[src/rtl/fp32_pkg.sv]
// Shared IEEE-754 binary32 definitions for the FPU functional units.
// Contents: field widths, canonical special encodings, the fp32_t field view,
// the operand class enum and a classifier that flushes denormals to ZERO.
package fp32_pkg;

  localparam int EXP_W = 8;
  localparam int MAN_W = 23;
  localparam int BIAS  = 127;

  localparam logic [31:0] FP_QNAN = 32'h7FC00000;
  localparam logic [31:0] FP_PINF = 32'h7F800000;
  localparam logic [31:0] FP_NINF = 32'hFF800000;

  typedef struct packed {
    logic             sign;
    logic [EXP_W-1:0] exp;
    logic [MAN_W-1:0] man;
  } fp32_t;

  typedef enum logic [1:0] {
    ZERO = 2'd0,
    NORM = 2'd1,
    INF  = 2'd2,
    NAN  = 2'd3
  } fp_class_t;

  // Exponent 0 covers both true zero and denormals; denormals count as zero.
  function automatic fp_class_t fp_classify(input fp32_t x);
    if (x.exp == '0) return ZERO;
    if (x.exp == '1) return (x.man != '0) ? NAN : INF;
    return NORM;
  endfunction

endpackage

[src/rtl/fp_lzc28.sv]
// Combinational leading-zero counter for a 28-bit value.
// Ports:
//   value  in  28  vector to scan, bit 27 is the most significant
//   count  out 5   number of leading zeros, 28 when value is all zero
module fp_lzc28 (
  input  logic [27:0] value,
  output logic [4:0]  count
);

  // Later (higher) set bits overwrite earlier ones, so the MSB-most one wins.
  always_comb begin
    count = 5'd28;
    for (int i = 0; i < 28; i++) begin
      if (value[i]) count = 5'(27 - i);
    end
  end

endmodule

[src/rtl/fp_addsub_pipe.sv]
// IEEE-754 binary32 adder/subtractor, fully pipelined, fixed 7-cycle latency.
// An operand pair captured on edge N has its result and flags on the outputs
// after edge N+7. One op per clock, no handshake, no stall.
// Ports:
//   clock      in   1   rising-edge clock
//   rst        in   1   asynchronous active-high reset, clears every stage
//   add_sub    in   1   1 = dataa + datab, 0 = dataa - datab
//   dataa      in   32  operand A, binary32
//   datab      in   32  operand B, binary32
//   result     out  32  A op B, registered
//   zero       out  1   result is +/-0
//   nan        out  1   result is NaN
//   overflow   out  1   finite operands rounded to an infinite result
//   underflow  out  1   nonzero exact result flushed to +0
module fp_addsub_pipe
  import fp32_pkg::*;
(
  input  logic        clock,
  input  logic        rst,
  input  logic        add_sub,
  input  logic [31:0] dataa,
  input  logic [31:0] datab,
  output logic [31:0] result,
  output logic        zero,
  output logic        nan,
  output logic        overflow,
  output logic        underflow
);

  // Sideband carried unchanged from S1 to S7.
  // sign: sign of the larger-magnitude operand; zsign: sign of an exact zero sum.
  typedef struct packed {
    logic      sign;
    logic      zsign;
    fp_class_t spec;
    logic      inf_sign;
  } side_t;

  // Round to nearest, ties to even; bit 24 of the return is the mantissa carry.
  function automatic logic [24:0] rne_round(input logic [23:0] man, input logic [2:0] grs);
    logic up;
    up = grs[2] & (grs[1] | grs[0] | man[0]);
    return {1'b0, man} + {24'd0, up};
  endfunction

  function automatic logic [31:0] sat_inf(input logic sign);
    return sign ? FP_NINF : FP_PINF;
  endfunction

  fp32_t               a_p0, b_p0;
  logic                add_sub_p0, vld_p0;

  fp32_t               b_eff_s1;
  fp_class_t           cls_a_s1, cls_b_s1;
  logic [30:0]         mag_a_s1, mag_b_s1, mag_l_s1, mag_s_s1;
  logic                swap_s1;
  side_t               side_s1;

  side_t               side_p1;
  logic                eff_sub_p1, vld_p1;
  logic [7:0]          exp_l_p1, exp_s_p1;
  logic [23:0]         man_l_p1, man_s_p1;

  logic [7:0]          ediff_s2;
  logic [4:0]          shamt_s2;
  logic [49:0]         ext_s2;

  side_t               side_p2;
  logic                eff_sub_p2, vld_p2;
  logic [7:0]          exp_p2;
  logic [26:0]         man_l_p2, man_s_p2;

  logic [27:0]         sum_s3;

  side_t               side_p3;
  logic                vld_p3;
  logic [7:0]          exp_p3;
  logic [27:0]         sum_p3;

  logic [4:0]          lzc_s4;

  side_t               side_p4;
  logic                vld_p4;
  logic [7:0]          exp_p4;
  logic [27:0]         sum_p4;
  logic [4:0]          lzc_p4;

  logic [27:0]         norm_s5;
  logic signed [9:0]   exp_s5;

  side_t               side_p5;
  logic                vld_p5, is_zero_p5;
  logic [23:0]         man_p5;
  logic [2:0]          grs_p5;
  logic signed [9:0]   exp_p5;

  logic [24:0]         rnd_s6;
  logic [22:0]         frac_s6;
  logic signed [9:0]   exp_s6;

  side_t               side_p6;
  logic                vld_p6, is_zero_p6;
  logic [22:0]         frac_p6;
  logic signed [9:0]   exp_p6;

  logic [31:0]         res_s7;
  logic                zero_s7, nan_s7, ovf_s7, unf_s7;

  // ---- S1: unpack, classify, sign fix, magnitude compare, swap ----
  always_comb begin
    b_eff_s1      = b_p0;
    b_eff_s1.sign = b_p0.sign ^ ~add_sub_p0;
    cls_a_s1      = fp_classify(a_p0);
    cls_b_s1      = fp_classify(b_eff_s1);
    mag_a_s1      = (cls_a_s1 == ZERO) ? 31'd0 : a_p0[30:0];
    mag_b_s1      = (cls_b_s1 == ZERO) ? 31'd0 : b_eff_s1[30:0];
    swap_s1       = mag_b_s1 > mag_a_s1;
    mag_l_s1      = swap_s1 ? mag_b_s1 : mag_a_s1;
    mag_s_s1      = swap_s1 ? mag_a_s1 : mag_b_s1;
    side_s1.sign     = swap_s1 ? b_eff_s1.sign : a_p0.sign;
    side_s1.zsign    = a_p0.sign & b_eff_s1.sign;
    side_s1.spec     = NORM;
    side_s1.inf_sign = 1'b0;
    if (cls_a_s1 == NAN || cls_b_s1 == NAN ||
        (cls_a_s1 == INF && cls_b_s1 == INF && a_p0.sign != b_eff_s1.sign)) begin
      side_s1.spec = NAN;
    end else if (cls_a_s1 == INF) begin
      side_s1.spec     = INF;
      side_s1.inf_sign = a_p0.sign;
    end else if (cls_b_s1 == INF) begin
      side_s1.spec     = INF;
      side_s1.inf_sign = b_eff_s1.sign;
    end
  end

  // ---- S2: exponent difference, alignment shift, sticky ----
  // A shift of 26 already pushes the whole small mantissa below the round bit.
  always_comb begin
    ediff_s2 = exp_l_p1 - exp_s_p1;
    shamt_s2 = (ediff_s2 > 8'd26) ? 5'd26 : ediff_s2[4:0];
    ext_s2   = {man_s_p1, 26'd0} >> shamt_s2;
  end

  // ---- S3: 27-bit mantissa add/subtract (operands swapped so result >= 0) ----
  always_comb begin
    sum_s3 = eff_sub_p2 ? ({1'b0, man_l_p2} - {1'b0, man_s_p2})
                        : ({1'b0, man_l_p2} + {1'b0, man_s_p2});
  end

  // ---- S4: leading-zero count ----
  fp_lzc28 u_lzc (
    .value (sum_p3),
    .count (lzc_s4)
  );

  // ---- S5: normalize, exponent adjust ----
  // Bit 27 of the sum is the carry position, hence the +1 before subtracting lzc.
  always_comb begin
    norm_s5 = sum_p4 << lzc_p4;
    exp_s5  = $signed({2'b00, exp_p4}) + 10'sd1 - $signed({5'b00000, lzc_p4});
  end

  // ---- S6: round, mantissa-overflow renormalize ----
  always_comb begin
    rnd_s6 = rne_round(man_p5, grs_p5);
    if (rnd_s6[24]) begin
      frac_s6 = rnd_s6[23:1];
      exp_s6  = exp_p5 + 10'sd1;
    end else begin
      frac_s6 = rnd_s6[22:0];
      exp_s6  = exp_p5;
    end
  end

  // ---- S7: special-case select, pack, flags ----
  // Flags are gated by vld so stages cleared by reset read as all-zero outputs.
  always_comb begin
    res_s7  = 32'd0;
    zero_s7 = 1'b0;
    nan_s7  = 1'b0;
    ovf_s7  = 1'b0;
    unf_s7  = 1'b0;
    if (side_p6.spec == NAN) begin
      res_s7 = FP_QNAN;
      nan_s7 = 1'b1;
    end else if (side_p6.spec == INF) begin
      res_s7 = sat_inf(side_p6.inf_sign);
    end else if (is_zero_p6) begin
      res_s7  = {side_p6.zsign, 31'd0};
      zero_s7 = 1'b1;
    end else if (exp_p6 >= 10'sd255) begin
      res_s7 = sat_inf(side_p6.sign);
      ovf_s7 = 1'b1;
    end else if (exp_p6 <= 10'sd0) begin
      zero_s7 = 1'b1;
      unf_s7  = 1'b1;
    end else begin
      res_s7 = {side_p6.sign, exp_p6[7:0], frac_p6};
    end
    if (!vld_p6) begin
      zero_s7 = 1'b0;
      nan_s7  = 1'b0;
      ovf_s7  = 1'b0;
      unf_s7  = 1'b0;
    end
  end

  always_ff @(posedge clock or posedge rst) begin
    if (rst) begin
      a_p0       <= '0;
      b_p0       <= '0;
      add_sub_p0 <= 1'b0;
      vld_p0     <= 1'b0;
      side_p1    <= '0;
      eff_sub_p1 <= 1'b0;
      vld_p1     <= 1'b0;
      exp_l_p1   <= '0;
      exp_s_p1   <= '0;
      man_l_p1   <= '0;
      man_s_p1   <= '0;
      side_p2    <= '0;
      eff_sub_p2 <= 1'b0;
      vld_p2     <= 1'b0;
      exp_p2     <= '0;
      man_l_p2   <= '0;
      man_s_p2   <= '0;
      side_p3    <= '0;
      vld_p3     <= 1'b0;
      exp_p3     <= '0;
      sum_p3     <= '0;
      side_p4    <= '0;
      vld_p4     <= 1'b0;
      exp_p4     <= '0;
      sum_p4     <= '0;
      lzc_p4     <= '0;
      side_p5    <= '0;
      vld_p5     <= 1'b0;
      is_zero_p5 <= 1'b0;
      man_p5     <= '0;
      grs_p5     <= '0;
      exp_p5     <= '0;
      side_p6    <= '0;
      vld_p6     <= 1'b0;
      is_zero_p6 <= 1'b0;
      frac_p6    <= '0;
      exp_p6     <= '0;
      result     <= '0;
      zero       <= 1'b0;
      nan        <= 1'b0;
      overflow   <= 1'b0;
      underflow  <= 1'b0;
    end else begin
      // ---- input capture ----
      a_p0       <= dataa;
      b_p0       <= datab;
      add_sub_p0 <= add_sub;
      vld_p0     <= 1'b1;
      // ---- S1 -> p1 ----
      side_p1    <= side_s1;
      eff_sub_p1 <= a_p0.sign ^ b_eff_s1.sign;
      vld_p1     <= vld_p0;
      exp_l_p1   <= mag_l_s1[30:23];
      exp_s_p1   <= mag_s_s1[30:23];
      man_l_p1   <= {|mag_l_s1[30:23], mag_l_s1[22:0]};
      man_s_p1   <= {|mag_s_s1[30:23], mag_s_s1[22:0]};
      // ---- S2 -> p2 ----
      side_p2    <= side_p1;
      eff_sub_p2 <= eff_sub_p1;
      vld_p2     <= vld_p1;
      exp_p2     <= exp_l_p1;
      man_l_p2   <= {man_l_p1, 3'b000};
      man_s_p2   <= {ext_s2[49:24], |ext_s2[23:0]};
      // ---- S3 -> p3 ----
      side_p3    <= side_p2;
      vld_p3     <= vld_p2;
      exp_p3     <= exp_p2;
      sum_p3     <= sum_s3;
      // ---- S4 -> p4 ----
      side_p4    <= side_p3;
      vld_p4     <= vld_p3;
      exp_p4     <= exp_p3;
      sum_p4     <= sum_p3;
      lzc_p4     <= lzc_s4;
      // ---- S5 -> p5 ----
      side_p5    <= side_p4;
      vld_p5     <= vld_p4;
      is_zero_p5 <= (sum_p4 == 28'd0);
      man_p5     <= norm_s5[27:4];
      grs_p5     <= {norm_s5[3], norm_s5[2], |norm_s5[1:0]};
      exp_p5     <= exp_s5;
      // ---- S6 -> p6 ----
      side_p6    <= side_p5;
      vld_p6     <= vld_p5;
      is_zero_p6 <= is_zero_p5;
      frac_p6    <= frac_s6;
      exp_p6     <= exp_s6;
      // ---- S7 -> outputs ----
      result     <= res_s7;
      zero       <= zero_s7;
      nan        <= nan_s7;
      overflow   <= ovf_s7;
      underflow  <= unf_s7;
    end
  end

endmodule

[config.mk]
export PLATFORM = asap7
export DESIGN_NAME = fp_addsub_pipe
export DESIGN_NICKNAME = d
export VERILOG_FILES = /design/src/rtl/fp32_pkg.sv /design/src/rtl/fp_lzc28.sv /design/src/rtl/fp_addsub_pipe.sv
export SDC_FILE = /design/constraint.sdc
export NUM_CORES = 1
export LEC_CHECK = 0
export BUFFER_PORTS_ARGS = -buffer_cell BUFx2_ASAP7_75t_R
export CORE_MARGIN = 1.2
export CORE_UTILIZATION = 55
export CORNER = TC
export CTS_BUF_LIST = BUFx16f_ASAP7_75t_R
export CTS_CLUSTER_SIZE = 14
export DETAILED_ROUTE_END_ITERATION = 8
export PLACE_DENSITY = 0.85
export SETUP_SLACK_MARGIN = 15.0
export SLEW_MARGIN = 20
export SYNTH_ARGS = -nofsm -noshare
export SYNTH_HDL_FRONTEND = slang
export SYNTH_HIERARCHICAL = 1
export SYNTH_MINIMUM_KEEP_SIZE = 0
export SYNTH_SLANG_ARGS = --single-unit
[constraint.sdc]
# times in ps, capacitances in fF
create_clock -name clock -period 1788 [get_ports clock]
set_input_delay 268.2 -clock clock [delete_from_list [all_inputs] [get_ports clock]]
set_output_delay 268.2 -clock clock [all_outputs]
set_load 2 [all_outputs]
[asap7_excerpts/config.mk]
# From asap7/config.mk (excerpt)
# A value set with ?= is a default, which the design's own settings replace.
export DONT_USE_CELLS          = *x1p*_ASAP7* *xp*_ASAP7*
export DONT_USE_CELLS          += SDF* ICG*
export PLACE_DENSITY ?= 0.60
export MIN_ROUTING_LAYER       ?= M2
export MIN_CLK_ROUTING_LAYER   ?= M4
export MAX_ROUTING_LAYER       ?= M7
[asap7_excerpts/tech.lef]
# From asap7/lef/asap7_tech_1x_201209.lef (excerpt)
LAYER M1
  TYPE ROUTING ;
  DIRECTION VERTICAL ;
  PITCH 0.036 ;
  WIDTH 0.018 ;
END M1
LAYER M2
  TYPE ROUTING ;
  DIRECTION HORIZONTAL ;
  WIDTH 0.018 ;
  PITCH 0.045 0.036 ;
END M2
LAYER M3
  TYPE ROUTING ;
  DIRECTION VERTICAL ;
  PITCH 0.036 ;
  WIDTH 0.018 ;
END M3
LAYER M4
  TYPE ROUTING ;
  DIRECTION HORIZONTAL ;
  PITCH 0.048 ;
  WIDTH 0.024 ;
END M4
LAYER M5
  TYPE ROUTING ;
  DIRECTION VERTICAL ;
  PITCH 0.048 ;
  WIDTH 0.024 ;
END M5
LAYER M6
  TYPE ROUTING ;
  DIRECTION HORIZONTAL ;
  PITCH 0.064 ;
  WIDTH 0.032 ;
END M6
LAYER M7
  TYPE ROUTING ;
  DIRECTION VERTICAL ;
  PITCH 0.064 ;
  WIDTH 0.032 ;
  TYPE ROUTING ;
  DIRECTION VERTICAL ;
END M7
# From asap7/lef/asap7sc7p5t_28_R_1x_220121a.lef (excerpt)
SITE asap7sc7p5t
  CLASS CORE ;
  SIZE 0.054 BY 0.270 ;
END asap7sc7p5t
[asap7_excerpts/setRC.tcl]
# From asap7/setRC.tcl (excerpt)
# Resistance in kohm and capacitance in fF, per um of wire. Final timing uses extracted values instead.
set_layer_rc -layer M2 -resistance 4.62311E-02 -capacitance 1.84542E-01
set_layer_rc -layer M3 -resistance 3.63251E-02 -capacitance 1.53955E-01
set_layer_rc -layer M4 -resistance 2.03083E-02 -capacitance 1.89434E-01
set_layer_rc -layer M5 -resistance 1.93005E-02 -capacitance 1.71593E-01
set_layer_rc -layer M6 -resistance 1.18619E-02 -capacitance 1.76146E-01
set_layer_rc -layer M7 -resistance 1.25311E-02 -capacitance 1.47030E-01
set_wire_rc -signal -resistance 3.23151E-02 -capacitance 1.73323E-01
set_wire_rc -clock -resistance 5.13971E-02 -capacitance 1.44549E-01
[asap7_excerpts/cells.lib]
/* Excerpt of the cell library that the flow read, with its values unchanged. Cells: for some kinds
   of gate, the type with the most instances after synthesis of the first run. Some cells of the
   worst setup path after layout of the first run are included. Delay tables are given for some arcs
   of that path, cut to the rows and columns near its slews and loads. Where several tables fit an
   arc's edges, the slowest sets its delay; tables that set no delay on this path are left out. The
   other tables are samples, cut to their first index points. All files have the units and
   conditions of the first. Everything else is left out. */
/* asap7/lib/NLDM/asap7sc7p5t_AO_RVT_TT_nldm_211120.lib.gz */
library (asap7sc7p5t_AO_RVT_TT_nldm_211120) {
  delay_model : table_lookup;
  capacitive_load_unit (1,ff);
  leakage_power_unit : "1pW";
  time_unit : "1ps";
  voltage_unit : "1V";
  nom_temperature : 25;
  nom_voltage : 0.7;
  operating_conditions (PVT_0P7V_25C) {
    process : 1;
    temperature : 25;
    voltage : 0.7;
  }
  lu_table_template (delay_template_7x7_x1) {
    variable_1 : input_net_transition;
    variable_2 : total_output_net_capacitance;
  }
  cell (AO21x1_ASAP7_75t_R) {
    area : 0.08748;
    leakage_power () {
      value : 121.333;
    }
    pin (Y) {
      direction : output;
      function : "(A1 * A2) + (B)";
    }
    pin (A1) {
      direction : input;
      capacitance : 0.556025;
    }
    pin (A2) {
      direction : input;
      capacitance : 0.57002;
    }
    pin (B) {
      direction : input;
      capacitance : 0.570737;
    }
  }
  cell (AOI21x1_ASAP7_75t_R) {
    area : 0.11664;
    pin (Y) {
      direction : output;
      function : "(!A1 * !B) + (!A2 * !B)";
      timing () {
        related_pin : "A1";
        timing_sense : negative_unate;
        timing_type : combinational;
        cell_fall (delay_template_7x7_x1) {
          index_1 ("20, 40, 80");
          index_2 ("0.72, 1.44");
          values ( \
            "12.3065, 14.8763", \
            "15.9235, 19.3821", \
            "20.5863, 25.2465" \
          );
        }
      }
    }
    pin (A1) {
      direction : input;
      capacitance : 1.11252;
    }
    pin (A2) {
      direction : input;
      capacitance : 0.963289;
    }
    pin (B) {
      direction : input;
      capacitance : 1.13437;
    }
  }
}
/* asap7/lib/NLDM/asap7sc7p5t_INVBUF_RVT_TT_nldm_220122.lib.gz */
library (asap7sc7p5t_INVBUF_RVT_TT_nldm_211120) {
  lu_table_template (delay_template_7x7_x1) {
    variable_1 : input_net_transition;
    variable_2 : total_output_net_capacitance;
  }
  cell (INVx1_ASAP7_75t_R) {
    area : 0.04374;
    leakage_power () {
      value : 51.1588;
    }
    pin (Y) {
      direction : output;
      function : "!A";
      timing () {
        related_pin : "A";
        timing_sense : negative_unate;
        timing_type : combinational;
        cell_fall (delay_template_7x7_x1) {
          index_1 ("20, 40");
          index_2 ("0.72, 1.44");
          values ( \
            "10.1061, 13.3743", \
            "13.269, 17.8226" \
          );
        }
      }
    }
    pin (A) {
      direction : input;
      capacitance : 0.619928;
    }
  }
}
/* asap7/lib/NLDM/asap7sc7p5t_SEQ_RVT_TT_nldm_220123.lib */
library (asap7sc7p5t_SEQ_RVT_TT_nldm_220123) {
  lu_table_template (delay_template_7x7) {
    variable_1 : input_net_transition;
    variable_2 : total_output_net_capacitance;
  }
  power_lut_template (passive_power_template_7x1) {
    variable_1 : input_transition_time;
  }
  cell (DFFASRHQNx1_ASAP7_75t_R) {
    area : 0.37908;
    leakage_power () {
      value : 288.555;
    }
    pin (QN) {
      direction : output;
      function : "IQN";
      timing () {
        related_pin : "CLK";
        timing_sense : non_unate;
        timing_type : rising_edge;
        cell_rise (delay_template_7x7) {
          index_1 ("10, 20");
          index_2 ("0.72, 1.44, 2.88");
          values ( \
            "53.0107, 58.1956, 66.7304", \
            "56.3661, 61.5683, 70.0939" \
          );
        }
      }
    }
    pin (CLK) {
      direction : input;
      capacitance : 0.462899;
      internal_power () {
        when : "(!D * !RESETN * !SETN * !QN)";
        rise_power (passive_power_template_7x1) {
          index_1 ("5, 10");
          values ( \
            "0.267014, 0.264108" \
          );
        }
      }
    }
    pin (D) {
      direction : input;
      capacitance : 0.561679;
    }
    pin (RESETN) {
      direction : input;
      capacitance : 0.73979;
    }
    pin (SETN) {
      direction : input;
      capacitance : 1.07945;
    }
    ff (IQN,IQNN) {
      clear : "!SETN";
      clocked_on : "CLK";
      next_state : "!D";
      preset : "!RESETN";
    }
  }
}
/* asap7/lib/NLDM/asap7sc7p5t_SIMPLE_RVT_TT_nldm_211120.lib.gz */
library (asap7sc7p5t_SIMPLE_RVT_TT_nldm_211120) {
  lu_table_template (delay_template_7x7_x1) {
    variable_1 : input_net_transition;
    variable_2 : total_output_net_capacitance;
  }
  cell (AND2x2_ASAP7_75t_R) {
    area : 0.08748;
    leakage_power () {
      value : 149.786;
    }
    pin (Y) {
      direction : output;
      function : "(A * B)";
    }
    pin (A) {
      direction : input;
      capacitance : 0.483326;
    }
    pin (B) {
      direction : input;
      capacitance : 0.526322;
    }
  }
  cell (FAx1_ASAP7_75t_R) {
    area : 0.20412;
    pin (CON) {
      direction : output;
      function : "(!A * !B) + (!A * !CI) + (!B * !CI)";
    }
    pin (SN) {
      direction : output;
      function : "(A * B * !CI) + (A * !B * CI) + (!A * B * CI) + (!A * !B * !CI)";
      timing () {
        related_pin : "CON";
        timing_sense : negative_unate;
        timing_type : combinational_fall;
        when : "(A * B * !CI)";
        cell_fall (delay_template_7x7_x1) {
          index_1 ("40, 80, 160, 320");
          index_2 ("0.72, 1.44");
          values ( \
            "18.2866, 23.1746", \
            "23.8213, 30.5483", \
            "30.8099, 39.9598", \
            "39.1439, 51.6344" \
          );
        }
      }
    }
    pin (A) {
      direction : input;
      capacitance : 1.82696;
    }
    pin (B) {
      direction : input;
      capacitance : 1.99671;
    }
    pin (CI) {
      direction : input;
      capacitance : 1.49446;
    }
  }
}
======== The excerpt's cells in the synthesized netlist of the first run ========
cells by type
  cell                           count  area (um^2)
  DFFASRHQNx1                    412    156.181
  INVx1                          300    13.122
  AO21x1                         185    16.184
  AND2x2                         134    11.722
  AOI21x1                        52     6.065
  FAx1                           7      1.429
  types not in the excerpt (34)  1,024  112.251
  all cells                      2,114  316.955

======== Slew, load and delay along the final worst setup path of the first run ========
Extracted parasitics: loads include the wires, and delays are computed at the effective capacitance, not at the whole load.
start of the path
  path kind ............................... reg2reg
  launch clock arrival .................... 74.1 ps
arc by arc
  cell         pins     transitions  wire delay to the input (ps)  input transition (ps)  fanout  load capacitance (fF)  cell delay (ps)  arrival at the output (ps)
  DFFASRHQNx1  CLK->QN  rise->rise   0.0                           12.0                   3       2.48                   64.9             139.0
  INVx1        A->Y     rise->fall   0.2                           36.2                   2       1.36                   16.4             155.7
  AND2x2       B->Y     fall->fall   0.1                           18.0                   1       1.55                   23.8             179.7
  FAx1         CI->CON  fall->rise   0.1                           11.1                   5       4.57                   50.8             230.6
  FAx1         CON->SN  rise->fall   0.0                           100.4                  1       0.69                   25.3             255.8
  BUFx3        A->Y     fall->fall   0.1                           32.1                   23      18.13                  41.8             297.7
  INVx1        A->Y     fall->rise   3.6                           52.0                   25      18.36                  90.9             392.2
  OA21x2       A1->Y    rise->rise   2.1                           175.9                  1       0.76                   48.9             443.2
  OR4x1        C->Y     rise->rise   0.1                           14.1                   2       1.96                   22.7             466.0
  OAI21x1      B->Y     rise->fall   0.1                           21.6                   11      8.51                   35.6             501.7
  OR3x1        B->Y     fall->fall   0.7                           62.2                   34      24.63                  116.5            618.9
  OA211x2      C->Y     fall->fall   9.5                           187.8                  2       1.92                   93.6             722.0
  OR3x1        C->Y     fall->fall   0.2                           22.6                   2       1.21                   34.1             756.2
  AO32x1       B1->Y    fall->fall   0.0                           17.2                   2       1.72                   36.2             792.4
  AOI211x1     C->Y     fall->rise   0.2                           21.1                   1       0.60                   15.9             808.5
  AND5x1       E->Y     rise->rise   0.0                           32.4                   1       1.41                   47.0             855.5
  AOI21x1      A1->Y    rise->fall   0.2                           22.1                   1       0.75                   12.8             868.4
end of the path
  data arrival time ....................... 868.5 ps
  required time ........................... 1,853.0 ps
  path slack .............................. 984.5 ps

==> summary.md, run 1 <==
| Metric | Value |
|---|---|
| Outcome | `completed` |
| Routed Antenna Nets | `0` |
| Bufs and invs on worst path | `3` |
| Clock transition at path regs | `13 ps` |
| Fin crit period | `803 ps` |
| Max Cap Viol | `0` |
| Crit-path slowest cell | `OR3x1` |
| Sequential fraction of the synthesis area | `49.3%` |
| Mapped Area | `317 sq um` |
| Largest net degree at the start of global routing | `128` |
| Largest cells by area after synthesis | `DFFASRHQNx1, AO21x1, INVx1, AND2x2, NAND2x1` |
| Leakage Power | `229 nW` |
| Die height | `26.4 um` |
| Reg power frac | `37.8%` |
| WL/cell | `1.95 um` |
| HPWL after detailed placement | `4.23 mm` |
| Vias per cell | `7.18` |
| Die area | `697 sq um` |
| 1st-iter DRT viols | `669` |
| Worst R2R Start | `exp_s_p1[0]` |
| Worst Path Max Fanout | `34` |
| Int Pwr | `645 uW` |
| Part of the cycle the worst path needs | `44.9%` |
| Worst skew pair latency | `77 ps` |
| M2 wire length | `1.62 mm` |
| DRT Pass-1 Iters | `4` |
| Fill cells | `2581` |
| Vias in the first global route | `19.0k` |
| Layout Skew | `8.84 ps` |
| Share of Yosys cell area claimed by the top area cell type | `49.3%` |
| Power density over the cells | `2760 mW/mm^2` |
| Distinct cells, synth | `40` |
| HP Class | `register to register` |
| Max Clk Rate | `1.24 GHz` |
| Post-route design area | `355 sq um` |
| H-tree level count | `2` |
| M3 wire length | `3.11 mm` |
| Worst-path cell chain | `INVx1 > AND2x2 > FAx1 > BUFx3 > INVx1 > OA21x2 > OR4x1 > OAI21x1 > OR3x1 > OA211x2 > OR3x1 > AO32x1 > AOI211x1 > AND5x1 > AOI21x1` |
| Resize count post-CTS | `0` |
| Final core utilization | `62.5%` |
| Pwr Total | `979 uW` |
| Slew headroom | `22.3%` |
| Hold Path Origin | `side_p3[2]` |
| CTS tree | `built` |
| Layout area overhead | `12.0%` |
| Register bit total from synthesis | `412` |
| Setup bufs post-CTS | `0` |
| GP Congestion | `0.573` |
| Critical path class | `register to register` |
| # IOs | `103` |
| Num CTS Buffers | `35` |
| Final hold vios | `0` |
| Critical Path RT | `1853 ps` |
| Startpoint types | `register` |
| Number of clock sinks | `412` |
| Number of port buffers | `102` |
| Die Wd | `26.4 um` |
| Slew Limit Fails | `0` |
| Core area | `568 sq um` |
| Psw | `334 uW` |
| Post-CTS Hold Fix Bufs | `0` |
| Initial Util | `55.8%` |
| CTS root buf | `BUFx16f` |
| Setup violation total in the final timing report | `0` |
| Setup_tns | `0 ps` |
| Clk buf depth | `3` |
| Number of cell rows | `88` |
| Overall global routing resource usage | `9.30%` |
| Crit-path max cell delay | `116 ps` |
| Dpl cell area | `342 sq um` |
| # DRC | `0` |
| Final net count | `2659` |
| Overflow after GRT | `0` |
| Via count | `19.9k` |
| Largest area contributor in the netlist | `DFFASRHQNx1` |
| Syn. warnings | `33` |
| Least-Margin Pin Slew | `249 ps` |
| Number of diodes | `0` |
| RSZ-0062 raised after global routing | `false` |
| CP arrival | `868 ps` |
| Asr flop ratio synth | `100%` |
| Comb power frac | `38.0%` |
| CP Launch Point | `exp_s_p1[0]` |
| Setup crit end kind | `register` |
| Gate Count Post-Synth | `2114` |
| Final Routed Wirelength | `5.38 mm` |
| First-pass GRT wire length | `8.84 mm` |
| Final Hold Slack | `41.2 ps` |
| Sw frac | `34.1%` |
| Clk network pwr share | `24.2%` |
| Top FF cell, synth | `DFFASRHQNx1` |
| Share of cells above drive strength 1 | `25.9%` |
| Critical path's top delay family | `simple AND/OR/NAND/NOR gates` |
| Detail Route M4 WL | `443 um` |
| Mean Syn Cell Area | `0.150 sq um` |
| Max IR drop VDD | `0.00102 V` |
## worst reg2reg max path: stages, from the launching register on
cell and delay, ps:
DFFASRHQNx1 65, INVx1 17, AND2x2 24, FAx1 76, BUFx3 42, INVx1 95, OA21x2 51, OR4x1 23
OAI21x1 36, OR3x1 117, OA211x2 103, OR3x1 34, AO32x1 36, AOI211x1 16, AND5x1 47, AOI21x1 13
## sequential cells by signal (all words and copies together) (netlist names), 8 cells and up
name / flops
exp_p2: 8
a_p0: 32
exp_p3: 8
exp_s_p1: 8
sum_p3: 28
man_s_p1: 24
man_l_p2: 24
exp_l_p1: 8
b_eff_s1: 31
man_p5: 24
exp_p4: 8
sum_p4: 28
frac_p6: 23
exp_p5: 10
result: 32
man_l_p1: 24
man_s_p2: 27
exp_p6: 10
## placed cells by master (no fill, tap or decap), types with 6 or more instances in the layout
| cell type | instances |
|---|---|
| AND2x2 | 134 |
| AND3x1 | 46 |
| AND4x1 | 39 |
| AND5x1 | 12 |
| AO21x1 | 185 |
| AO221x1 | 31 |
| AO22x1 | 19 |
| AO32x1 | 28 |
| AOI211x1 | 7 |
| AOI21x1 | 52 |
| AOI22x1 | 6 |
| BUFx16f | 36 |
| BUFx2 | 102 |
| BUFx3 | 12 |
| DFFASRHQNx1 | 412 |
| FAx1 | 7 |
| INVx1 | 300 |
| MAJx2 | 46 |
| NAND2x1 | 102 |
| NAND3x1 | 6 |
| NOR2x1 | 92 |
| OA211x2 | 54 |
| OA21x2 | 79 |
| OA22x2 | 7 |
| OA31x2 | 7 |
| OAI21x1 | 49 |
| OAI22x1 | 13 |
| OR2x2 | 75 |
| OR3x1 | 54 |
| OR4x1 | 26 |
| OR5x1 | 10 |
| TIEHIx1 | 413 |
| XNOR2x2 | 41 |
| XOR2x2 | 55 |
## path summary, 6_finish.rpt
path                       slack (ps)          end  cells past startpoint
setup / recovery                  985  man_s_p2[0]                     15
hold / removal                     41   side_p4[2]                      1
setup reg to reg                  985  man_s_p2[0]                     15
hold reg to reg                    41   side_p4[2]                      1
max in group asynchronous        1321     a_p0[18]                      5
min in group asynchronous         196       vld_p3                      2
## layer usage
metal  global-route usage (%)  share of wire (%)  vias up
M3                       22.5                 58     1106
M6                          0              0.019        0
M7                          0                  0        -
M2                       18.0                 30    10900
M4                       1.92                8.2      161
M1                          -                  -     7635
M5                       2.46                3.8        2
## cell type report
| class | count | area [sq um] | area share, % |
|---|---|---|---|
| multi-input combinational | 1304 | 141 | 39.6 |
| timing repair buffer | 119 | 9.80 | 2.76 |
| clock inverter | 4 | 0.685 | 0.193 |
| inverter | 300 | 13.2 | 3.71 |
| sequential | 412 | 156 | 44.0 |
| clock buffer | 36 | 11.5 | 3.25 |
| tie | 413 | 18.1 | 5.09 |
| tap | 176 | 5.13 | 1.45 |
## Yosys cell counts (all sizes together), types with 26 or more instances
master and instances:
OR2 75, OA21 79, AND3 46, AND4 39
BUF 97, AND2 134, OR4 26, NAND2 102
OA211 54, NOR2 92, DFFASRHQN 412, OR3 54
MAJ 46, OAI21 49, AO221 31, INV 300
XOR2 55, AOI21 52, AO32 28, XNOR2 41
AO21 185
## kinds of logic (layout without fill, tap and decap cells)
logic type      Yosys count  after routing  share of synthesized area, %
compound gates          556            556                          19.9
xor+xnor                 96             96                          4.86
fa+ha+maj                53             53                          2.36
buf+inv                 397            459                          6.37
flops                   412            412                          49.3
other cells               1            413                        0.0138
simple gates            599            599                          17.2
## power groups by stage
| stage | logic [mW] | clock network (mW) | registers (mW) |
|---|---|---|---|
| final | 0.372 | 0.237 | 0.370 |
| after global routing | 0.388 | 0.248 | 0.374 |
| after CTS | 0.369 | 0.240 | 0.370 |
| after detailed placement | 0.368 | 0 | 0.374 |
| after global placement | 0.363 | 0 | 0.373 |
| after floorplan | 0.329 | 0 | 0.370 |
## stage by stage
step	instances	setup WS, ps
after floorplan	2526	372
after global placement	2720	1023
after detailed placement	2722	1009
after CTS	2762	1002
after global routing	2764	957
final	2764	985
Power figures use the tool's default switching activity.
==> run 2, diff against run 1 <==
--- a/config.mk
+++ b/config.mk
@@ -5,6 +5,7 @@
 export SDC_FILE = /design/constraint.sdc
 export NUM_CORES = 1
 export LEC_CHECK = 0
+export ABC_AREA = 1
 export BUFFER_PORTS_ARGS = -buffer_cell BUFx2_ASAP7_75t_R
 export CORE_MARGIN = 1.2
 export CORE_UTILIZATION = 55
==> constraint.sdc (replaced) <==
# times in ps, capacitances in fF
create_clock -name clock -period 840 [get_ports clock]
set_input_delay 126 -clock clock [delete_from_list [all_inputs] [get_ports clock]]
set_output_delay 126 -clock clock [all_outputs]
set_load 2 [all_outputs]
==> summary.md, run 2 <==
| Metric | Value |
|---|---|
| Outcome | `completed (unchanged)` |
| Power density over the cells | `5500 mW/mm^2 (was 2760 mW/mm^2)` |
| Clock transition at path regs | `14 ps (was 13 ps)` |
| WL/cell | `1.81 um (was 1.95 um)` |
| Largest net degree at the start of global routing | `161 (was 128)` |
| Setup_tns | `0 ps (unchanged)` |
| Distinct cells, synth | `48 (was 40)` |
| Leading cell type in the layout, fill and taps excluded | `INVx1 (was TIEHIx1)` |
| Detail Route M4 WL | `404 um (was 443 um)` |
| DRT Pass-1 Iters | `4 (unchanged)` |
| Number of diodes | `0 (unchanged)` |
| Setup crit end kind | `register (unchanged)` |
| Critical Path RT | `892 ps (was 1853 ps)` |
| Setup violation total in the final timing report | `0 (unchanged)` |
| GRT busiest layer | `M3 (unchanged)` |
| Max Clk Rate | `1.46 GHz (was 1.24 GHz)` |
| Pwr Total | `2.07 mW (was 979 uW)` |
| Crit-path slowest cell | `FAx1 (was OR3x1)` |
| M3 wire length | `3.28 mm (was 3.11 mm)` |
| Final core utilization | `61.9% (was 62.5%)` |
| Part of the cycle the worst path needs | `81.6% (was 44.9%)` |
| Startpoint types | `register (unchanged)` |
| Most frequent cells in the layout | `INVx1, TIEHIx1, DFFASRHQNx1 (was TIEHIx1, DFFASRHQNx1, INVx1)` |
| # DRC | `0 (unchanged)` |
| Initial Util | `55.6% (was 55.8%)` |
| Sequential fraction of the synthesis area | `46.2% (was 49.3%)` |
| Layout Cells excl Fill | `3112 (was 2764)` |
| Num CTS Buffers | `35 (unchanged)` |
| Bufs and invs on worst path | `4 (was 3)` |
| Pre-CTS setup slack | `166 ps (was 1009 ps)` |
| Worst Path Max Fanout | `29 (was 34)` |
| Leakage Power | `238 nW (was 229 nW)` |
| Layout area overhead | `11.2% (was 12.0%)` |
| Clk buf depth | `3 (unchanged)` |
| GP Congestion | `0.591 (was 0.573)` |
| Post-CTS Hold Fix Bufs | `0 (unchanged)` |
| Gate Count Post-Synth | `2443 (was 2114)` |
| Final hold vios | `0 (unchanged)` |
| Via count | `20.8k (was 19.9k)` |
| CP arrival | `737 ps (was 868 ps)` |
| Fin crit period | `686 ps (was 803 ps)` |
| Slew Limit Fails | `0 (unchanged)` |
| Share of cells above drive strength 1 | `16.2% (was 25.9%)` |
| Dpl cell area | `363 sq um (was 342 sq um)` |
| H-tree level count | `2 (unchanged)` |
| HP Class | `register to register (unchanged)` |
| Top FF cell, synth | `DFFASRHQNx1 (unchanged)` |
| Critical path's top delay family | `simple AND/OR/NAND/NOR gates (unchanged)` |
| Largest cells by area after synthesis | `DFFASRHQNx1, NOR2x1, AO21x1, INVx1, OAI21x1 (was DFFASRHQNx1, AO21x1, INVx1, AND2x2, NAND2x1)` |
| Largest area contributor in the netlist | `DFFASRHQNx1 (unchanged)` |
| Most frequent cell after synthesis | `INVx1 (was DFFASRHQNx1)` |
| Die height | `27.2 um (was 26.4 um)` |
| Max Cap Viol | `0 (unchanged)` |
| M2 wire length | `1.76 mm (was 1.62 mm)` |
| 1st-iter DRT viols | `424 (was 669)` |
| Register bit total from synthesis | `412 (unchanged)` |
| Least-Margin Pin Slew | `228 ps (was 249 ps)` |
| # IOs | `103 (unchanged)` |
| Number of clock sinks | `412 (unchanged)` |
| CTS root buf | `BUFx16f (unchanged)` |
| DP Cell Count | `3071 (was 2722)` |
| Slew headroom | `28.7% (was 22.3%)` |
| RSZ-0062 raised after global routing | `false (unchanged)` |
| Worst skew pair latency | `78 ps (was 77 ps)` |
| Share of Yosys cell area claimed by the top area cell type | `46.2% (was 49.3%)` |
| First-pass GRT wire length | `9.29 mm (was 8.84 mm)` |
| Synth cell count leaders | `INVx1, DFFASRHQNx1, NOR2x1, AO21x1, OAI21x1 (was DFFASRHQNx1, INVx1, AO21x1, AND2x2, NAND2x1)` |
| Layout Skew | `9.50 ps (was 8.84 ps)` |
| Resize count post-CTS | `0 (unchanged)` |
| Core area | `608 sq um (was 568 sq um)` |
| Die area | `739 sq um (was 697 sq um)` |
| M3 Use GR | `22.5% (about the same)` |
| Vias in the first global route | `20.0k (was 19.0k)` |
| Critical path class | `register to register (unchanged)` |
| HPWL after detailed placement | `4.58 mm (was 4.23 mm)` |
| Overall global routing resource usage | `9.33% (was 9.30%)` |
| M4 global-route usage | `1.92% (about the same)` |
| Final setup margin | `154 ps (was 985 ps)` |
| Max IR drop VDD | `0.00215 V (was 0.00102 V)` |
| Fill cells | `2795 (was 2581)` |
| Final net count | `3002 (was 2659)` |
| Worst-path cell chain | `INVx1 > NAND2x1 > INVx1 > FAx1 > NAND2x1 > OAI21x1 > OAI21x1 > OAI21x1 > NOR2x2 > NAND2x2 > NOR2x1 > BUFx3 > INVx2 > AOI21x1 > NOR2x1 > NAND2x1 > NOR2x1 > NAND2x1 > NOR3x1 > OAI21x1 (was INVx1 > AND2x2 > FAx1 > BUFx3 > INVx1 > OA21x2 > OR4x1 > OAI21x1 > OR3x1 > OA211x2 > OR3x1 > AO32x1 > AOI211x1 > AND5x1 > AOI21x1)` |
| Setup bufs post-CTS | `0 (unchanged)` |
| Vias per cell | `6.67 (was 7.18)` |
| Syn. warnings | `33 (unchanged)` |
| Final Hold Slack | `41.1 ps (was 41.2 ps)` |
| CTS tree | `built (unchanged)` |
| M2 GRT Util | `18.4% (was 18.0%)` |
| Die Wd | `27.2 um (was 26.4 um)` |
| Post-route design area | `376 sq um (was 355 sq um)` |
| Setup slack, reg-to-reg | `154 ps (was 985 ps)` |
| Asr flop ratio synth | `100% (unchanged)` |
| Overflow after GRT | `0 (unchanged)` |
| Final Routed Wirelength | `5.64 mm (was 5.38 mm)` |
| Routed Antenna Nets | `0 (unchanged)` |
| Number of port buffers | `102 (unchanged)` |
| Mean Syn Cell Area | `0.138 sq um (was 0.150 sq um)` |
| Mapped Area | `338 sq um (was 317 sq um)` |
| Crit-path max cell delay | `106 ps (was 116 ps)` |
| Number of cell rows | `91 (was 88)` |
run 2: cell count changes in the layout (fill, tap and decap cells not counted), sizes merged, moves of 40 or more:
cell,before,now
AOI21,52,146
INV,303,434
OR2,75,8
MAJ,46,6
AO21,185,227
OA211,54,3
OAI21,49,151
NAND2,102,152
NOR2,92,373
run 2: kinds of logic after synthesis:
family	count (synthesis)	share of synthesized area [%]
xor+xnor	102	4.84
simple gates	789	21.4
flops	412	46.2
other cells	1	0.0129
fa+ha+maj	13	0.656
buf+inv	520	7.93
compound gates	606	19.0
run 2: where the power goes:
part | switching, mW | internal [mW] | total (mW)
Sequential | 0.0853 | 0.683 | 0.769
Clock | 0.209 | 0.289 | 0.498
Combinational | 0.462 | 0.339 | 0.801
Total | 0.756 | 1.31 | 2.07
run 2: layer usage:
metal / vias up / part of all wire [%]
M4: 121 / 7.2
M1: 8206 / -
M5: 0 / 3.4
M6: 0 / 0
M2: 11500 / 31
M7: - / 0
M3: 918 / 58
run 2: final timing paths:
check,from,to,cells past startpoint
min in group asynchronous,rst,result[27],2
setup reg to reg,exp_s_p1[0],man_s_p2[0],20
setup / recovery,exp_s_p1[0],man_s_p2[0],20
hold / removal,exp_p3[7],exp_p4[7],1
max in group asynchronous,rst,b_eff_s1[8],4
hold reg to reg,exp_p3[7],exp_p4[7],1
run 2: worst register-to-register path: stages, from the launching register on:
cell	delay, ps
DFFASRHQNx1	64
INVx1	23
NAND2x1	16
INVx1	16
FAx1	106
NAND2x1	42
OAI21x1	19
OAI21x1	12
OAI21x1	20
NOR2x2	22
NAND2x2	20
NOR2x1	23
BUFx3	61
INVx2	88
AOI21x1	31
NOR2x1	24
NAND2x1	17
NOR2x1	13
NAND2x1	15
NOR3x1	15
OAI21x1	14
run 2: area by class of cell:
type | instances | area (sq um) | area share, %
tie cells | 413 | 18.1 | 4.80
clock inverters | 4 | 0.758 | 0.202
well taps | 182 | 5.31 | 1.41
multi-input cells | 1510 | 155 | 41.2
repair buffers | 125 | 10.3 | 2.75
clock buffers | 35 | 11.2 | 2.99
inverters | 431 | 19.1 | 5.09
flip-flops and latches | 412 | 156 | 41.5
==> run 3, diff against run 2 <==
--- a/config.mk
+++ b/config.mk
@@ -13,7 +13,7 @@
 export CTS_BUF_LIST = BUFx16f_ASAP7_75t_R
 export CTS_CLUSTER_SIZE = 14
 export DETAILED_ROUTE_END_ITERATION = 8
-export PLACE_DENSITY = 0.85
+export PLACE_DENSITY = 0.88
 export SETUP_SLACK_MARGIN = 15.0
 export SLEW_MARGIN = 20
 export SYNTH_ARGS = -nofsm -noshare
==> constraint.sdc (replaced) <==
# times in ps, capacitances in fF
create_clock -name clock -period 630 [get_ports clock]
set_input_delay 94.5 -clock clock [delete_from_list [all_inputs] [get_ports clock]]
set_output_delay 94.5 -clock clock [all_outputs]
set_load 2 [all_outputs]
==> summary.md, run 3 (synthesis results as in run 2) <==
| Metric | Value |
|---|---|
| Slew headroom | `34.0% (was 28.7%)` |
| Final setup margin | `29.5 ps (was 154 ps)` |
| # DRC | `0 (unchanged)` |
| Number of clock sinks | `412 (unchanged)` |
| # IOs | `103 (unchanged)` |
| Max Cap Viol | `0 (unchanged)` |
| H-tree level count | `2 (unchanged)` |
| Share of cells above drive strength 1 | `16.7% (was 16.2%)` |
| Post-route design area | `378 sq um (was 376 sq um)` |
| Setup crit end kind | `register (unchanged)` |
| Pre-CTS setup slack | `1.63 ps (was 166 ps)` |
| Clk buf depth | `3 (unchanged)` |
| 1st-iter DRT viols | `430 (was 424)` |
| Routed Antenna Nets | `0 (unchanged)` |
| DRT Pass-1 Iters | `5 (was 4)` |
| WL/cell | `1.78 um (was 1.81 um)` |
| Die height | `27.2 um (unchanged)` |
| Setup violation total in the final timing report | `0 (unchanged)` |
| Final hold vios | `0 (unchanged)` |
| CTS root buf | `BUFx16f (unchanged)` |
| Leading cell type in the layout, fill and taps excluded | `INVx1 (unchanged)` |
| Slew Limit Fails | `0 (unchanged)` |
| Fill cells | `2665 (was 2795)` |
| Via count | `20.7k (was 20.8k)` |
| HPWL after detailed placement | `4.45 mm (was 4.58 mm)` |
| RSZ-0062 raised after global routing | `false (unchanged)` |
| Part of the cycle the worst path needs | `95.3% (was 81.6%)` |
| Layout Skew | `7.58 ps (was 9.50 ps)` |
| Critical path class | `register to register (unchanged)` |
| Num CTS Buffers | `35 (unchanged)` |
| Clock transition at path regs | `12 ps (was 14 ps)` |
| CTS tree | `built (unchanged)` |
| Critical Path RT | `681 ps (was 892 ps)` |
| HP Class | `input pin to register (was register to register)` |
| Setup_tns | `0 ps (unchanged)` |
| Layout area overhead | `11.9% (was 11.2%)` |
| Dpl cell area | `364 sq um (was 363 sq um)` |
| Vias in the first global route | `20.0k (about the same)` |
| Worst Path Max Fanout | `51 (was 29)` |
| Critical path's top delay family | `simple AND/OR/NAND/NOR gates (unchanged)` |
| First-pass GRT wire length | `9.18 mm (was 9.29 mm)` |
| Overall global routing resource usage | `9.20% (was 9.33%)` |
| Die Wd | `27.2 um (unchanged)` |
| Number of cell rows | `91 (unchanged)` |
| Multi-input gate area in the final layout | `155 sq um (about the same)` |
| Least-Margin Pin Slew | `211 ps (was 228 ps)` |
| Final net count | `3016 (was 3002)` |
| Worst skew pair latency | `76 ps (was 78 ps)` |
| Register area | `156 sq um (unchanged)` |
| Bufs and invs on worst path | `5 (was 4)` |
| Die area | `739 sq um (unchanged)` |
| Number of port buffers | `102 (unchanged)` |
| Leakage Power | `243 nW (was 238 nW)` |
| Initial Util | `55.6% (unchanged)` |
| Core area | `608 sq um (unchanged)` |
| GP Congestion | `0.568 (was 0.591)` |
| Startpoint types | `register (unchanged)` |
| Most frequent cells in the layout | `INVx1, TIEHIx1, DFFASRHQNx1 (unchanged)` |
| Max Clk Rate | `1.67 GHz (was 1.46 GHz)` |
| Worst-path cell chain | `INVx1 > NAND2x1 > INVx1 > FAx1 > INVx1 > AOI21x1 > OAI21x1 > OAI21x1 > AOI21x1 > NOR2x1 > INVx1 > NAND3x1 > BUFx10 > NOR2x2 > OAI21x1 > AOI21x1 > OAI21x1 > NAND2x1 > NAND2x1 > NOR2x1 > NAND2x1 > NOR3x1 > OAI21x1 (was INVx1 > NAND2x1 > INVx1 > FAx1 > NAND2x1 > OAI21x1 > OAI21x1 > OAI21x1 > NOR2x2 > NAND2x2 > NOR2x1 > BUFx3 > INVx2 > AOI21x1 > NOR2x1 > NAND2x1 > NOR2x1 > NAND2x1 > NOR3x1 > OAI21x1)` |
| Vias per cell | `6.63 (was 6.67)` |
| Power density over the cells | `7330 mW/mm^2 (was 5500 mW/mm^2)` |
| Largest net degree at the start of global routing | `162 (was 161)` |
| Crit-path slowest cell | `DFFASRHQNx1 (was FAx1)` |
| Number of diodes | `0 (unchanged)` |
| Final Routed Wirelength | `5.58 mm (was 5.64 mm)` |
| Max IR drop VDD | `0.00381 V (was 0.00215 V)` |
| Outcome | `completed (unchanged)` |
| CP arrival | `652 ps (was 737 ps)` |
| CP most frequent cell | `OAI21x1` |
| Fin crit period | `600 ps (was 686 ps)` |
| Crit-path max cell delay | `61 ps (was 106 ps)` |
| Overflow after GRT | `0 (unchanged)` |
==> run 3: cell count changes in the layout (fill, tap and decap cells not counted), sizes merged <==
cell and change:
INV -3, BUF +16
==> run 3: worst register-to-register path, stage delays in order (launching register included) <==
cell and delay [ps]:
DFFASRHQNx1 61, INVx1 19, NAND2x1 20, INVx1 18, FAx1 36, INVx1 24
AOI21x1 29, OAI21x1 17, OAI21x1 15, AOI21x1 12, NOR2x1 21, INVx1 26
NAND3x1 28, BUFx10 39, NOR2x2 52, OAI21x1 23, AOI21x1 20, OAI21x1 23
NAND2x1 17, NAND2x1 15, NOR2x1 16, NAND2x1 16, NOR3x1 15, OAI21x1 14
==> run 3: metrics by stage <==
stage / hold slack [ps] / utilization, % / std cells / total power [mW]
after floorplan: 46.6 / - / 2855 / 1.97
after global placement: 47.1 / 59.9 / 3077 / 2.08
after detailed placement: 47.1 / 59.9 / 3077 / 2.10
after CTS: 13.5 / 61.9 / 3116 / 2.77
after global routing: 16.4 / 62.2 / 3125 / 2.87
final: 20.7 / 62.2 / 3125 / 2.77
==> run 3: cell type report <==
cell class	count	area share, %
tap	182	1.40
clock buffer	37	3.14
multi-input combinational	1510	41.0
clock inverter	1	0.0848
timing repair buffer	139	3.19
tie	413	4.78
sequential	412	41.3
inverter	431	5.07
==> run 3: final timing paths <==
check                                 start           end  slack (ps)  depth (start not counted)
worst max-delay path            exp_s_p1[0]   man_s_p2[0]          30                         23
worst min-delay path              datab[12]  b_eff_s1[12]          21                          1
worst max register to register  exp_s_p1[0]   man_s_p2[0]          30                         23
worst min register to register   side_p2[1]    side_p3[1]          40                          1
max in group asynchronous               rst        vld_p2         395                          4
min in group asynchronous               rst     exp_p3[6]          38                          2
==> run 3: layer usage <==
metal | wire [um] | global-route usage, % | vias up
M6 | 0 | 0 | 0
M5 | 203 | 2.42 | 0
M2 | 1670 | 17.8 | 11400
M4 | 440 | 1.87 | 125
M7 | 0 | 0 | -
M3 | 3260 | 22.3 | 969
M1 | - | - | 8232
==> run 3: report_power, final <==
group,switching (mW),internal [mW],total (mW)
registers,0.109,0.911,1.02
logic,0.621,0.457,1.08
clock network,0.272,0.403,0.675
==> run 3: repair_timing <==
action | 4_1_cts | 5_1_grt
hold buffers | 0 | 0
pin swaps | 1 | 0
setup endpoints to repair | 1 | 2
setup buffers | 1 | 5
hold endpoints to repair | 0 | 0
resized for setup | 0 | 7
